File: src/rtl/sync_mem_sdp.sv
// Simple-dual-port synchronous RAM with byte enables,
// selectable read latency, collision mode and clear sweep.
module sync_mem_sdp #(
  parameter int WIDTH    = 16,
  parameter int ADDR_W   = 4,
  parameter int READ_LAT = 1,
  parameter int RDW_MODE = 0
) (
  input  logic                 clk,
  input  logic                 rst,
  input  logic                 wr_en,
  input  logic [ADDR_W-1:0]    wr_addr,
  input  logic [WIDTH/8-1:0]   wr_be,
  input  logic [WIDTH-1:0]     wr_data,
  input  logic                 rd_en,
  input  logic [ADDR_W-1:0]    rd_addr,
  output logic [WIDTH-1:0]     rd_data,
  output logic                 rd_valid,
  output logic                 init_busy
);

  localparam int NB    = WIDTH / 8;
  localparam int DEPTH = 1 << ADDR_W;

  if ((WIDTH % 8) != 0) begin : g_bad_width
    $error("sync_mem_sdp: WIDTH must be a multiple of 8");
  end
  if (READ_LAT != 1 && READ_LAT != 2) begin : g_bad_lat
    $error("sync_mem_sdp: READ_LAT must be 1 or 2");
  end

  typedef enum logic { CLEAR, READY } state_t;

  state_t            state, state_nx;
  logic [ADDR_W-1:0] cnt, cnt_nx;

  logic [WIDTH-1:0]  mem [DEPTH];

  logic              ready;
  logic              rfire;
  logic              hit;
  logic [ADDR_W-1:0] waddr;
  logic [WIDTH-1:0]  wdat;
  logic [NB-1:0]     lane_we;
  logic [WIDTH-1:0]  rword;
  logic              pv;
  logic [WIDTH-1:0]  pd;

  assign ready     = (state == READY);
  assign init_busy = (state == CLEAR);
  assign rfire     = rd_en & ready;
  assign hit       = wr_en & ready & (wr_addr == rd_addr);

  // FSM and sweep counter registers
  always_ff @(posedge clk or negedge rst) begin
    if (!rst) begin
      state <= CLEAR;
      cnt   <= '0;
    end else begin
      state <= state_nx;
      cnt   <= cnt_nx;
    end
  end

  // Sweep one entry per clock, then settle in READY for good
  always_comb begin
    state_nx = state;
    cnt_nx   = cnt;
    unique case (state)
      CLEAR: begin
        cnt_nx = cnt + 1'b1;
        if (cnt == DEPTH[ADDR_W-1:0] - 1'b1)
          state_nx = READY;
      end
      READY: state_nx = READY;
    endcase
  end

  // Write port is borrowed by the sweep while clearing
  always_comb begin
    waddr   = wr_addr;
    wdat    = wr_data;
    lane_we = '0;
    if (!ready) begin
      waddr   = cnt;
      wdat    = '0;
      lane_we = '1;
    end else if (wr_en) begin
      lane_we = wr_be;
    end
  end

  // Storage array, byte-lane writes
  always_ff @(posedge clk) begin
    for (int i = 0; i < NB; i++)
      if (lane_we[i])
        mem[waddr][8*i +: 8] <= wdat[8*i +: 8];
  end

  // Read word, optionally forwarding same-edge write lanes
  always_comb begin
    rword = mem[rd_addr];
    if (RDW_MODE == 1 && hit)
      for (int i = 0; i < NB; i++)
        if (wr_be[i])
          rword[8*i +: 8] = wr_data[8*i +: 8];
  end

  if (READ_LAT == 2) begin : g_lat2
    logic             s_valid;
    logic [WIDTH-1:0] s_data;

    // Extra stage between array and output register
    always_ff @(posedge clk or negedge rst) begin
      if (!rst) begin
        s_valid <= 1'b0;
        s_data  <= '0;
      end else begin
        s_valid <= rfire;
        if (rfire)
          s_data <= rword;
      end
    end

    assign pv = s_valid;
    assign pd = s_data;
  end else begin : g_lat1
    assign pv = rfire;
    assign pd = rword;
  end

  // Output register; data holds between reads
  always_ff @(posedge clk or negedge rst) begin
    if (!rst) begin
      rd_valid <= 1'b0;
      rd_data  <= '0;
    end else begin
      rd_valid <= pv;
      if (pv)
        rd_data <= pd;
    end
  end

endmodule

File: config.mk
export PLATFORM = asap7
export DESIGN_NAME = sync_mem_sdp
export DESIGN_NICKNAME = d
export VERILOG_FILES = /design/src/rtl/sync_mem_sdp.sv
export SDC_FILE = /design/constraint.sdc
export NUM_CORES = 1
export LEC_CHECK = 0
export ABC_CLOCK_PERIOD_IN_PS = 190
export BUFFER_PORTS_ARGS = -buffer_cell BUFx2_ASAP7_75t_R
export CORE_AREA = 1 1 17.2 25.5
export CORNER = BC
export CTS_BUF_LIST = BUFx16f_ASAP7_75t_R
export DETAILED_ROUTE_END_ITERATION = 12
export DIE_AREA = 0 0 18.2 26.5
export PLACE_DENSITY = 0.73
export SLEW_MARGIN = 10
export SYNTH_ARGS = -nofsm -noshare
export SYNTH_HDL_FRONTEND = slang
export SYNTH_SLANG_ARGS = --single-unit
File: constraint.sdc
# times in ps, capacitances in fF
create_clock -name clk -period 190 [get_ports clk]
set_input_delay 38 -clock clk [delete_from_list [all_inputs] [get_ports clk]]
set_output_delay 38 -clock clk [all_outputs]
set_load 5 [all_outputs]
==> results of run 1 <==
## worst paths after layout
check / startpoint / end / cells after the start
max reg2reg: ready / mem[13][4] / 7
min in group clk: wr_data[15] / mem[5][15] / 3
max in group asynchronous: rst / rd_data[3] / 2
max: ready / mem[13][4] / 7
min reg2reg: mem[0][7] / mem[0][7] / 1
min: rst / rd_data[1] / 2
## layer usage
metal	vias to the layer above	track usage (%)	routed length, µm
M5	0	2.045	96
M3	644	24.11	2358
M7	-	0	0
M1	5136	-	-
M4	47	1.339	372
M2	7458	23.15	1467
M6	0	0	0
## report_power, final
part           internal [mW]  switching, mW
Combinational          0.793          0.560
Sequential              2.77          0.327
Clock                  0.745          0.777
Total                   4.31           1.66
## logic make-up after synthesis
family                 Yosys count  synth area share (%)
buffers and inverters          218                 8.998
flip-flops                     278                 42.75
other                            1               0.02253
AND/OR/NAND/NOR                530                 25.07
AO/OA/AOI/OAI                  414                 22.91
XOR/XNOR                         3                0.2479
## flip-flops by register name (all words and copies together) (netlist names)
name / cells
cnt: 4
mem: 256
rd_data: 16
rd_valid: 1
ready: 1
## critical path, delay by kind of cell (launching register included)
family,cells,cell delay [ps]
AND/OR/NAND/NOR,2,48
AO/OA/AOI/OAI,2,43
buffers and inverters,3,43
flip-flops,1,49
## synthesized netlist by cell type (all sizes together)
library cell and n:
NOR2 127, OA21 108, AO21 156, NOR3 1, OA211 83, NAND3 7, AO33 25, AO221 7
AO22 1, AO222 3, INV 92, AOI211 3, BUF 126, AND4 25, DFFHQN 256, AO211 4
XNOR2 3, AO32 8, AND3 11, DFFASRHQN 22, AOI22 2, AND2 41, NAND2 275, TIEHI 1
OR4 25, OR3 15, AOI21 14, OR2 3
## stage by stage
stage	area [µm²]	power (mW)	setup TNS (ps)	std cells	setup WS, ps
after floorplan	201.4	4.241	-6742	1465	-39.60
after global placement	210.1	4.435	-2273	1719	-22.37
after detailed placement	210.1	4.446	-2671	1719	-23.29
after CTS	220.5	5.945	-1544	1766	-12.83
after global routing	223.1	6.104	-3516	1773	-22.09
final	223.1	5.970	-2177	1773	-18.95
## cell usage in the layout (no fill, tap or decap), drive strengths merged
master / synthesis / layout
OA211: 83 / 83
AND4: 25 / 25
DFFHQN: 256 / 256
AOI21: 14 / 14
OA21: 108 / 108
AO33: 25 / 25
AO221: 7 / 7
AO32: 8 / 8
OR4: 25 / 25
NAND2: 275 / 277
AO211: 4 / 4
OR3: 15 / 15
XNOR2: 3 / 3
AND3: 11 / 11
INV: 92 / 102
NAND3: 7 / 11
OR2: 3 / 3
AO22: 1 / 1
AO21: 156 / 157
AND2: 41 / 41
NOR2: 127 / 127
AOI22: 2 / 2
AOI211: 3 / 3
DFFASRHQN: 22 / 22
AO222: 3 / 3
NOR3: 1 / 1
BUF: 126 / 237
TIEHI: 1 / 22
## timing repair
action	4_1_cts	5_1_grt
hold endpoints to repair	22	0
gates cloned	12	4
pin swaps	31	17
setup endpoints to repair	246	269
setup buffers	9	3
resized for setup	59	36
hold buffers	1	0
## final cells by class
cell class / count / area (µm²)
sequential: 278 / 82.99
fill: 1966 / 169.2
inverter: 92 / 4.184
clock inverter: 10 / 0.6269
timing repair buffer: 222 / 23.78
clock buffer: 15 / 4.811
tap: 180 / 5.249
tie: 22 / 0.9623
multi-input combinational: 954 / 100.5
==> impl_metrics.tcl, run 1 <==
set metrics [dict create \
    status "finished with violations" \
    violations "negative setup slack" \
    drv_cap 0 \
    grtUsageTotal_pct 10.56 \
    core_um2 392.3 \
    rows 90 \
    crit_arrival_ps 254 \
    fin_crit_sh_pct 110.0 \
    diodes 0 \
    clockBufferDepth 3 \
    cts_buffers 15 \
    portBuffers 47 \
    holdWs_ps 9.420 \
    syn_to_final_growth_pct 14.93 \
    die_h_um 26.50 \
    io_pins 48 \
    fmax_mhz 4786 \
    first_pass_iters 4 \
    worstSetupEndpointType "flop" \
    cp_cell_sequence "BUFx6f, INVx4, OR3x2, AO221x1, BUFx6f, NAND2x1, OA21x2" \
    finalCriticalPeriod_ps 209.0 \
    viasPerCell 7.493 \
    start_util_pct 49.48 \
    worst-setup-path-type "flop to flop" \
    synth_top_area_share_pct 38.46 \
    wl_per_cell_um 2.422 \
    cts_sinks 278 \
    die_x_um 18.20 \
    drc_errors 0 \
    cp_slowest_stage_delay_ps 49 \
    cts_root_buffer "BUFx16f" \
    crit_top_cell "BUFx6f" \
    slew_headroom_pct 70.19 \
    crit_path_max_fanout 16 \
    rrSetupSlack_ps -19 \
    wirelength_mm 4.294 \
    postRouteAntennaNets 0 \
    worstSetupStartpointType "flop" \
    worstMarginPinSlew_ps 95.38 \
    clk_latency_ps 54 \
    ys_types 41 \
    cp_slowest_cell "DFFASRHQNx1" \
    ys_warn_count 1 \
    first_iter_violations 346 \
    vias 13290 \
    p_per_area_nw_per_um2 26760 \
    grt_pass1_wl_mm 6.480 \
    clk_pin_slew_ps 16 \
    synth_seq_area_share_pct 42.75 \
    cts_tree "done" \
    htreeDepth 1 \
    hold_violations 0 \
    synthesis.area_um2 194.1 \
    cp.required_ps 235 \
    clock_skew_ps 5.898 \
    grt_pass1_vias 12060 \
    yosys.area.top_type "DFFHQNx1" \
    rsz0062_at_grt "yes" \
    ir_drop_v 0.02150 \
    synth-seq-cells 278 \
    grt_max_degree 27 \
    die_area_um2 482.3 \
    drive_above_1_share_pct 41.18 \
    hold_class "input pin to async pin" \
    slew_violations 0 \
    fin_nets 1615 \
    setup_viol 258 \
    detailed_place_hpwl_mm 2.990 \
    worst_slack_ps -18.95 \
    gp_congestion 0.5698 \
    synthCells 1444 \
    synth.avg_cell_area_um2 0.1344 \
    leakage_nw 147.1 \
    grt_overflow_total 0 \
    synthTopCellsByArea "DFFHQNx1 38%, NAND2x1 12%, NOR2x1 5.7%" \
    final_util_pct 56.86 \
]
Power figures use the tool's default switching activity.
==> run 2: changes to the inputs <==
--- a/config.mk
+++ b/config.mk
@@ -7,13 +7,15 @@
 export LEC_CHECK = 0
 export ABC_CLOCK_PERIOD_IN_PS = 190
 export BUFFER_PORTS_ARGS = -buffer_cell BUFx2_ASAP7_75t_R
-export CORE_AREA = 1 1 17.2 25.5
+export CAP_MARGIN = 20
+export CORE_AREA = 2 2 18.2 26.5
 export CORNER = BC
 export CTS_BUF_LIST = BUFx16f_ASAP7_75t_R
 export DETAILED_ROUTE_END_ITERATION = 12
-export DIE_AREA = 0 0 18.2 26.5
+export DIE_AREA = 0 0 20.2 28.5
 export PLACE_DENSITY = 0.73
 export SLEW_MARGIN = 10
 export SYNTH_ARGS = -nofsm -noshare
 export SYNTH_HDL_FRONTEND = slang
 export SYNTH_SLANG_ARGS = --single-unit
+export TNS_END_PERCENT = 10
==> run 2 against run 1 <==
The flow still finishes with violations (negative setup slack). Largest cell class unchanged. Critical path depth grew 1. Non-clock buffer count shrank 5. Cell count fell by 0.51%. Critical endpoint is now mem[2][10].
==> impl_metrics.tcl, run 2 (synthesis gave the netlist of run 1 again) <==
set metrics [dict create \
    rows 90 \
    clockBufferDepth 3 \
    crit_path_max_fanout 16 \
    crit_top_cell "BUFx6f" \
    crit_arrival_ps 253 \
    mostFrequentLayoutCell "NAND2x1" \
    hold_violations 0 \
    clock_skew_ps 6.224 \
    cp_slowest_stage_delay_ps 46 \
    cp.required_ps 236 \
    violations "negative setup slack" \
    drc_errors 0 \
    gp_congestion 0.5683 \
    hold_class "input pin to async pin" \
    p_per_area_nw_per_um2 27170 \
    grt_pass1_wl_mm 6.288 \
    die_h_um 28.50 \
    vias 13070 \
    worst_slack_ps -17.79 \
    reg_top3 "mem x256, rd_data x16, cnt x4" \
    worstSetupEndpointType "flop" \
    io_pins 48 \
    first_pass_iters 4 \
    postRouteAntennaNets 0 \
    grt_pass1_vias 11750 \
    rrSetupSlack_ps -18 \
    cp_cell_sequence "BUFx3, BUFx6f, AND2x4, AOI22x1, OR3x1, BUFx6f, NAND2x1, OA21x2" \
    worstSetupStartpointType "flop" \
    core_um2 392.3 \
    slew_violations 0 \
    detailed_place_hpwl_mm 2.922 \
    start_util_pct 49.48 \
    final.setup.tns_ps -2422 \
    wl_per_cell_um 2.361 \
    fin_crit_sh_pct 109.4 \
    die_x_um 20.20 \
    leakage_nw 142.6 \
    reg2reg_depth 8 \
    clk_latency_ps 56 \
    cp_slowest_cell "DFFASRHQNx1" \
    fmax_mhz 4813 \
    holdWs_ps 2.038 \
    die_area_um2 575.7 \
    cts_tree "done" \
    rsz0062_at_grt "yes" \
    grtUsageTotal_pct 8.294 \
    fin_nets 1606 \
    diodes 0 \
    wirelength_mm 4.164 \
    portBuffers 47 \
    viasPerCell 7.410 \
    drive_above_1_share_pct 37.82 \
    status "finished with violations" \
    largest_reg_flops 256 \
    grt_overflow_total 0 \
    worstMarginPinSlew_ps 88.53 \
    r2r-start "ready" \
    slew_headroom_pct 72.33 \
    htreeDepth 1 \
    syn_to_final_growth_pct 12.48 \
    final_util_pct 55.65 \
    setup_viol 269 \
    first_iter_violations 332 \
    finalCriticalPeriod_ps 207.8 \
    cts_sinks 278 \
    ir_drop_v 0.01460 \
    clk_pin_slew_ps 17 \
    final_cell_mix "265 x NAND2x1, 256 x DFFHQNx1, 124 x AO21x1" \
    r2r_end "mem[2][10]" \
    cts_buffers 15 \
    drv_cap 0 \
    worst-setup-path-type "flop to flop" \
    grt_max_degree 29 \
    cts_root_buffer "BUFx16f" \
    top_register "mem" \
    nFillCells 1889 \
]
==> run 2: cell count changes in the layout (fill, tap and decap cells not counted), sizes merged <==
| cell | delta |
|---|---|
| NAND3 | -2 |
| INV | -1 |
| AO21 | -1 |
| CKINVDC | +1 |
| AO211 | +1 |
| BUF | -5 |
| NAND2 | -2 |
==> run 2: worst max path at each step <==
stage,start,end,slack (ps),cells after the start
2_1_floorplan,ready,mem[13][14],-40,8
3_3_place_gp,rd_addr[1],rd_data[7],-18,7
3_5_place_dp,rd_addr[1],rd_data[0],-18,7
4_1_cts,ready,mem[8][4],-15,8
5_1_grt,cnt[0],mem[0][14],-21,7
6_report,ready,mem[2][10],-18,8
==> run 2: worst max-delay path, delay by kind of cell (launching register included) <==
kind                   cells  cell delay, ps
AOI/OAI and AO/OA          2              36
buffers and inverters      3              55
DFF                        1              46
and+or+nand+nor            3              54
==> run 2: area by class of cell <==
type                            instances  area (µm²)  area share (%)
Tap cell                              180       5.249           2.404
Tie cell                               22      0.9623          0.4407
Multi-Input combinational cell        950       96.34           44.12
Inverter                               92       4.170           1.910
Clock inverter                         10       1.021          0.4674
Timing Repair Buffer                  217       22.80           10.44
Sequential cell                       278       82.99           38.01
Clock buffer                           15       4.811           2.204
==> run 2: timing repair <==
action,4_1_cts,5_1_grt
gates cloned,6,3
setup buffers,5,5
pin swaps,25,17
endpoints found under the hold margin,22,0
resized for setup,26,22
setup endpoints to repair,263,271
hold buffers,1,0
==> run 2: layer usage <==
layer | vias to the layer above | routed length, µm | track usage, %
M1 | 5115 | - | -
M2 | 7328 | 1478 | 18.14
M3 | 595 | 2255 | 18.80
M4 | 33 | 381 | 1.577
M5 | 0 | 49 | 1.211
M6 | 0 | 0 | 0
M7 | - | 0 | 0
==> run 2: through the flow <==
stage	instances	instance area (µm²)	power (mW)	worst slack, ps
after floorplan	1465	197.6	4.213	-39.72
after global placement	1719	208.6	4.400	-17.58
after detailed placement	1719	208.6	4.413	-17.64
after CTS	1756	216.3	5.932	-15.11
after global routing	1764	218.4	6.069	-21.03
final	1764	218.4	5.933	-17.79
==> run 2: power breakdown <==
| group | switching, mW | internal, mW | leakage [nW] | total, mW |
|---|---|---|---|---|
| Sequential | 0.298 | 2.76 | 43.2 | 3.06 |
| Clock | 0.804 | 0.757 | 5.52 | 1.56 |
| Combinational | 0.548 | 0.762 | 93.9 | 1.31 |
==> run 3: changes to the inputs <==
--- a/config.mk
+++ b/config.mk
@@ -5,7 +5,7 @@
 export SDC_FILE = /design/constraint.sdc
 export NUM_CORES = 1
 export LEC_CHECK = 0
-export ABC_CLOCK_PERIOD_IN_PS = 190
+export ABC_CLOCK_PERIOD_IN_PS = 225
 export BUFFER_PORTS_ARGS = -buffer_cell BUFx2_ASAP7_75t_R
 export CAP_MARGIN = 20
 export CORE_AREA = 2 2 18.2 26.5
@@ -13,7 +13,7 @@
 export CTS_BUF_LIST = BUFx16f_ASAP7_75t_R
 export DETAILED_ROUTE_END_ITERATION = 12
 export DIE_AREA = 0 0 20.2 28.5
-export PLACE_DENSITY = 0.73
+export PLACE_DENSITY = 0.7
 export SLEW_MARGIN = 10
 export SYNTH_ARGS = -nofsm -noshare
 export SYNTH_HDL_FRONTEND = slang
==> constraint.sdc (replaced) <==
# times in ps, capacitances in fF
create_clock -name clk -period 225 [get_ports clk]
set_input_delay 45 -clock clk [delete_from_list [all_inputs] [get_ports clk]]
set_output_delay 45 -clock clk [all_outputs]
set_load 5 [all_outputs]
==> run 3 against run 2 <==
Die area stayed put. Combinational power is 20% lower. Critical path depth is 1 lower. Clock skew is 0.75 ps higher. The flow now finishes without violations. Core utilization is 3.5 points lower. Sequential share of layout area is 2.5 points higher. Via count is 4.3% lower. Count of clock-buffer cells in the layout stayed put. Clock power is 18% lower.
==> impl_metrics.tcl, run 3 (synthesis gave the netlist of run 1 again) <==
set metrics [dict create \
    hold_class "input pin to async pin" \
    clock_skew_ps 6.972 \
    grt_pass1_vias 11330 \
    mostFrequentLayoutCell "NAND2x1" \
    final_cells 1667 \
    final_util_pct 52.18 \
    worst_slack_ps 6.110 \
    worstSetupStartpointType "flop" \
    htreeDepth 1 \
    first_iter_violations 334 \
    grt_overflow_total 0 \
    reg_top3 "mem x256, rd_data x16, cnt x4" \
    r2r-start "ready" \
    use_m2_pct 18.05 \
    rows 90 \
    die_x_um 20.20 \
    gp_congestion 0.5679 \
    multi_input_area_um2 93.68 \
    cp.required_ps 272 \
    p_total_mw 4.906 \
    cts_sinks 278 \
    syn_to_final_growth_pct 5.461 \
    postRouteAntennaNets 0 \
    cts_buffers 15 \
    status "finished, final reports clean" \
    cts_tree "done" \
    grtUsageTotal_pct 8.049 \
    worst-setup-path-type "flop to flop" \
    first_pass_iters 4 \
    pre_cts_slack_ps 2.925 \
    leakage_nw 127.8 \
    die_h_um 28.50 \
    worstSetupEndpointType "flop" \
    grt_pass1_wl_mm 6.099 \
    hold_violations 0 \
    p_per_area_nw_per_um2 23970 \
    clockBufferDepth 3 \
    slew_headroom_pct 55.78 \
    grt_max_degree 82 \
    use_m3_pct 17.78 \
    top_register "mem" \
    largest_reg_flops 256 \
    wirelength_mm 3.961 \
    grt-busiest-layer "M2" \
    cts_root_buffer "BUFx16f" \
    drv_cap 0 \
    clk_pin_slew_ps 23 \
    seqCellArea_um2 82.99 \
    reg2reg_depth 7 \
    diodes 0 \
    slew_violations 0 \
    clk_latency_ps 57 \
    worstMarginPinSlew_ps 141.5 \
    fin_crit_sh_pct 97.28 \
    start_util_pct 49.48 \
    dp_cells 1638 \
    fin_nets 1509 \
    crit_path_max_fanout 12 \
    vias 12510 \
    finalCriticalPeriod_ps 218.9 \
    die_area_um2 575.7 \
    portBuffers 47 \
    cts_resized 0 \
    holdWs_ps 7.823 \
    viasPerCell 7.502 \
    detailed_place_hpwl_mm 2.735 \
    drive_above_1_share_pct 31.14 \
    wl_per_cell_um 2.376 \
    final_cell_mix "274 x NAND2x1, 256 x DFFHQNx1, 126 x NOR2x1" \
    ir_drop_v 0.01404 \
    grt_util_m4_pct 1.389 \
    setup_viol 0 \
    crit_arrival_ps 266 \
    nFillCells 1959 \
    rrSetupSlack_ps 6 \
    io_pins 48 \
    r2r_end "rd_data[3]" \
    core_um2 392.3 \
    fmax_mhz 4569 \
    drc_errors 0 \
    rsz0062_at_grt "no" \
]
[run 3: cell types whose count changed in the layout (fill, tap and decap cells not counted), sizes merged]
cell / change
NAND3: -2
BUF: -94
AO211: -1
[run 3: worst max-delay path, stage by stage (launching register included)]
cell         delay (ps)
DFFASRHQNx1          47
BUFx6f               19
INVx2                14
NAND2x1              12
INVx2                16
NAND2x1              32
OR4x1                35
OA211x2              27
[run 3: worst max-delay path by stage]
stage | start | to | cells past startpoint
2_1_floorplan | ready | mem[13][14] | 8
3_3_place_gp | rd_addr[1] | rd_data[4] | 6
3_5_place_dp | ready | mem[11][5] | 5
4_1_cts | ready | mem[11][5] | 5
5_1_grt | ready | rd_data[15] | 7
6_report | ready | rd_data[3] | 7
[run 3: through the flow]
stage	area (µm²)	setup TNS (ps)
3_3_place_gp	198.6	0
4_1_cts	204.3	0
2_1_floorplan	195.3	-118.8
5_1_grt	204.7	0
6_report	204.7	0
3_5_place_dp	198.6	0
[run 3: final cells by class]
| type | count | area share, % |
|---|---|---|
| clock inverter | 10 | 0.4060 |
| multi-input combinational | 947 | 45.76 |
| clock buffer | 15 | 2.350 |
| tie | 22 | 0.4701 |
| tap | 180 | 2.564 |
| inverter | 92 | 2.016 |
| sequential | 278 | 40.54 |
| timing repair buffer | 123 | 5.897 |
[run 3: repair_timing]
action	4_1_cts	5_1_grt
endpoints found under the hold margin	7	0
setup endpoints to repair	0	34
setup buffers	0	3
hold buffers	1	0
[run 3: per-layer routing]
metal,routed length (µm),share of wire [%]
M7,0,0
M6,0,0
M5,81,2.0
M4,314,7.9
M3,2070,52
M2,1494,38
[run 3: power breakdown]
part           switching [mW]  total (mW)  leakage (nW)  internal (mW)
sequential              0.241        2.58          43.2           2.34
clock                   0.655        1.28          5.26          0.629
combinational           0.446        1.05          79.3          0.599
total                    1.34        4.91           128           3.56
